**config.mk**
```make
export PLATFORM = ihp-sg13g2
export DESIGN_NAME = rf_write_arbiter
export DESIGN_NICKNAME = d
export VERILOG_FILES = /design/src/rtl/rf_write_arbiter.sv
export SDC_FILE = /design/constraint.sdc
export NUM_CORES = 1
export LEC_CHECK = 0
export BUFFER_PORTS_ARGS = -buffer_cell sg13g2_buf_2
export CORE_MARGIN = 17
export CORE_UTILIZATION = 50
export DETAILED_ROUTE_END_ITERATION = 6
export GPL_TIMING_DRIVEN = 0
export PLACE_DENSITY_LB_ADDON = 0.1
export SLEW_MARGIN = 0
export SYNTH_ARGS = -nofsm -noshare
export SYNTH_HDL_FRONTEND = slang
export SYNTH_SLANG_ARGS = --single-unit
```
**constraint.sdc**
```tcl
create_clock -name clk -period 3.7 [get_ports clk]
set_input_delay 0.925 -clock clk [delete_from_list [all_inputs] [get_ports clk]]
set_output_delay 0.925 -clock clk [all_outputs]
set_load 0.1 [all_outputs]
```
**src/rtl/rf_write_arbiter.sv**
```systemverilog
// Round-robin arbiter sharing one register-file write port among NREQ execution units.
// Grants are combinational; the granted write is registered onto the reg_file port.
module rf_write_arbiter #(
  parameter int unsigned NREQ = 5,
  parameter int unsigned DW   = 32,
  parameter int unsigned AW   = 5
) (
  input  logic                  clk,
  input  logic                  reset,
  input  logic                  hold,
  input  logic [NREQ-1:0]       req_valid,
  input  logic [NREQ*AW-1:0]    req_addr,
  input  logic [NREQ*DW-1:0]    req_data,
  output logic [NREQ-1:0]       req_ready,
  output logic                  wr_en,
  output logic [AW-1:0]         wr_addr,
  output logic [DW-1:0]         wr_data,
  output logic [(1<<AW)-1:0]    pend_mask,
  output logic [2:0]            grant_idx
);

  localparam int unsigned PW   = (NREQ > 1) ? $clog2(NREQ) : 1;
  localparam int unsigned NREG = 1 << AW;

  logic [PW-1:0] ptr;
  logic [PW:0]   scan_idx;
  logic          gnt_found_c;
  logic [PW-1:0] gnt_sel_c;
  logic [NREQ-1:0] ready_c;

  // Scan from ptr upward (mod NREQ); first valid requester wins. Data never feeds this path.
  always_comb begin
    ready_c     = '0;
    gnt_found_c = 1'b0;
    gnt_sel_c   = '0;
    scan_idx    = '0;
    if (!hold) begin
      for (int k = 0; k < NREQ; k++) begin
        scan_idx = {1'b0, ptr} + (PW+1)'(k);
        if (scan_idx >= (PW+1)'(NREQ))
          scan_idx = scan_idx - (PW+1)'(NREQ);
        if (!gnt_found_c && req_valid[scan_idx[PW-1:0]]) begin
          gnt_found_c = 1'b1;
          gnt_sel_c   = scan_idx[PW-1:0];
        end
      end
      if (gnt_found_c)
        ready_c[gnt_sel_c] = 1'b1;
    end
  end

  assign req_ready = ready_c;

  // Pointer and write-port register; an in-flight write is discarded by reset.
  always_ff @(posedge clk or negedge reset) begin
    if (!reset) begin
      ptr       <= '0;
      wr_en     <= 1'b0;
      wr_addr   <= '0;
      wr_data   <= '0;
      grant_idx <= '0;
    end else if (gnt_found_c) begin
      ptr       <= (gnt_sel_c == PW'(NREQ-1)) ? '0 : gnt_sel_c + PW'(1);
      wr_en     <= 1'b1;
      wr_addr   <= req_addr[gnt_sel_c*AW +: AW];
      wr_data   <= req_data[gnt_sel_c*DW +: DW];
      grant_idx <= 3'(gnt_sel_c);
    end else begin
      wr_en <= 1'b0;
    end
  end

  // Registers with a write either still requested or sitting on the write port.
  always_comb begin
    pend_mask = '0;
    for (int i = 0; i < NREQ; i++) begin
      if (req_valid[i])
        pend_mask[req_addr[i*AW +: AW]] = 1'b1;
    end
    if (wr_en)
      pend_mask[wr_addr] = 1'b1;
  end

  logic unused_nreg;
  assign unused_nreg = (NREG == 0);

endmodule

```
==> impl_metrics.csv <==
group,metric,value,unit
die,die_w,169,um
route,avgRoutedWirePerCell,35.3,um
worst_setup_path,critical_path.endpoint_type,"output port",
clock_tree,cts_inserted_buffers,9,
cells_and_area,diodes,0,
route,detail_route.first_pass.iterations,5,
sta,final_hold_viol_count,0,
synthesis,post-synth-top-area-cell,"a22oi_1",
synthesis,synth_top_area_share,25.8,%
grt,use_metal3,25.5,%
route,antenna_left,0,
cells_and_area,num-fill-cells,920,
route,remaining_drc_errors,0,
die,rows,35,
sta,grt_setup_unrepaired,"false",
hold_path,hold_class,"register to register",
grt,grt.metal2_usage,41.1,%
place,place.port_buffers,260,
clock_tree,clock_tree_from_tritoncts,"built",
synthesis,synth_area,9060,sq um
clock_tree,max-clock-path-buffers,2,
grt,gr-usage-all-layers,16.6,%
sta,final-setup-viol-count,0,
grt,use_metal4,1.81,%
sta,drv_fanout,0,
die,core_footprint,17700,sq um
die,fp.dieArea,28400,sq um
pwr,cellLeakagePower,420,nW
die,well_tap_count,0,
clock_tree,cts.root.buffer_cell,"buf_4",
sta,max_freq,276,MHz
sta,timing_worst_slew_pin_value,0.789,ns
route,drt_iter0_markers,1056,
synthesis,ys.warnings.count,1,
run,max-cap-violations,0,
grt,via_count_of_the_first_global_routing_pass,7159,
grt,grt_remaining_overflow,0,
die,top_level_ports,271,
synthesis,postSynthCellCount,686,
worst_setup_path,timing.critical_path.required,2.77,ns
clock_tree,clk_pin_slew,0.05,ns
clock_tree,clkLatencyLatePin,0.23,ns
clock_tree,clock_tree.htree_level_count,3,
grt,grt_max_degree,11,
clock_tree,holdBufCountCts,0,
grt,grt_first_pass_wirelength,53.4,mm
route,finalWirelength,36.7,mm
sta,fin_skew,0.00488,ns
synthesis,synth.top_cells.by_area,"a22oi_1, dfrbpq_1, mux2_1",
cells_and_area,final_core_utilization,70.0,%
route,routed_via_density,7.39,
synthesis,syn_nets,879,
synthesis,postSynthAreaPerCell,13.2,sq um
clock_tree,cts_num_sinks,44,
cells_and_area,layout-area-overhead-vs-synth,36.9,%
synthesis,synth_sequential_area_ratio,23.8,%
grt,antenna_found_initial,0,
cells_and_area,seqCellArea,2160,sq um
sta,slew_headroom,68.5,%
die,floorplan.die.height,169,um
die,floorplan.initialDensity,51.1,%
place,hpwlAfterDp,29.7,mm
worst_setup_path,critical_path_arrival,2.69,ns
worst_setup_path,timing_worst_setup_path_type,"input port to output port",
cells_and_area,design.final.nets,1230,
grt,grt-busiest-layer,"Metal2",
cells_and_area,area_occupied_by_multi_input_gates,5830,sq um
cells_and_area,fraction_of_layout_instances_using_a_drive_strength_above_1,32.9,%
synthesis,post_synth_num_cell_types,34,
place,place_congestion,0.593,
pwr,cellPowerDensity,391,nW/um^2
worst_setup_path,crit_path_start_kind,"input port",
status,run_status,"completed",
worst_setup_path,crit_fanout,8,
pwr,ir_worst_vdd,6320,uV
pwr,p_total,4.85,mW
synthesis,postSynthRegisterBits,44,
route,routed-via-count,7678,
sta,min_period_over_period,97.8,%
sta,finalWorstPathRequiredPeriod,3.62,ns
sta,final_max_slew_viol_count,0,
==> registers in the layout, summed over array words and instances (netlist names) <==
signal / cells
wr_data: 32
wr_addr: 5
grant_idx: 3
ptr: 3
wr_en: 1
==> per-stage QoR <==
stage,TNS (ns),instances,area [sq um],hold WS [ns],setup slack [ns]
floorplan,-0.0862,686,9080,0.424,-0.0451
global placement,-0.0779,946,11400,0.299,-0.0726
detailed placement,-1.85,1000,11800,0.305,-0.672
CTS,0,1032,12200,0.321,0.00215
global route,0,1039,12400,0.341,0.00798
finish,0,1039,12400,0.317,0.0816
==> per-layer routing <==
layer / vias to the layer above / routed length, um
Metal1: 3391 / -
Metal2: 3502 / 16400
Metal3: 743 / 15600
Metal4: 42 / 4480
Metal5: - / 264
==> cell usage after synthesis <==
cell type / n
nand2b_1: 3
nand2b_2: 1
and2_1: 10
a22oi_1: 215
nor3_2: 1
buf_1: 35
a21oi_2: 2
and3_1: 20
nand4_1: 1
buf_8: 10
nor4_1: 3
nor2b_2: 3
buf_2: 16
a21oi_1: 7
dfrbpq_1: 44
a221oi_1: 4
or3_1: 1
xnor2_1: 1
or2_1: 3
mux2_1: 42
or4_1: 2
buf_16: 4
buf_4: 10
nor4_2: 1
nor2b_1: 40
nor2_1: 21
nor3_1: 49
inv_1: 27
o21ai_1: 43
a21o_1: 7
nand3_1: 39
nand2_1: 19
nand2_2: 1
nor2_2: 1
==> final cells by class <==
type                       instances  area share [%]
multi-input combinational        540            47.0
timing repair buffer             341            25.4
sequential                        44            17.4
buffer                            74            7.76
inverter                          27            1.24
clock buffer                       9            1.05
clock inverter                     4           0.176
==> worst max-delay path, cell delays in order <==
cell and delay [ns]:
buf_2 0.10, mux2_1 0.16, nand2_1 0.06, nand4_1 0.19
or3_1 0.23, or4_1 0.26, a21o_1 0.15, buf_8 0.09
buf_16 0.07, buf_8 0.09, buf_16 0.08, buf_8 0.08
nor2_2 0.09, buf_8 0.13
==> kinds of logic after synthesis <==
kind of cell / Yosys count / share of synthesized area [%]
compound gates: 278 / 32.7
buf+inv: 102 / 12.2
xor+xnor: 1 / 0.160
flops: 44 / 23.8
simple gates: 219 / 22.6
mux: 42 / 8.42
==> timing repair <==
item | CTS | global route
setup endpoints to repair | 4 | 5
resized for setup | 24 | 23
setup buffers | 19 | 11
pin swaps | 8 | 15
==> cell usage in the layout, fill, tap and decap left out, types with 23 or more instances in the layout <==
cell type,Yosys,routed
buf_1,35,99
mux2_1,42,42
inv_1,27,29
a22oi_1,215,215
nor2b_1,40,40
buf_2,16,277
o21ai_1,43,43
nand3_1,39,39
nor3_1,49,47
buf_4,10,23
dfrbpq_1,44,44
==> where the power goes <==
| group | switching, mW | internal [mW] |
|---|---|---|
| Sequential | 0.0884 | 0.970 |
| Clock | 0.116 | 0.0928 |
| Combinational | 2.29 | 1.29 |
==> final timing paths <==
kind	from	endpoint	slack [ns]	depth (start not counted)
max	req_valid[0]	req_ready[3]	0.08	14
min	grant_idx[2]$_DFFE_PN0P_	grant_idx[2]$_DFFE_PN0P_	0.32	1
max reg2reg	ptr[1]$_DFFE_PN0P_	wr_data[8]$_DFFE_PN0P_	0.67	22
min reg2reg	grant_idx[2]$_DFFE_PN0P_	grant_idx[2]$_DFFE_PN0P_	0.32	1
max in group asynchronous	reset	wr_data[5]$_DFFE_PN0P_	2.26	3
min in group asynchronous	reset	wr_data[26]$_DFFE_PN0P_	1.11	2
No activity file was read; power rests on OpenSTA's default activity.
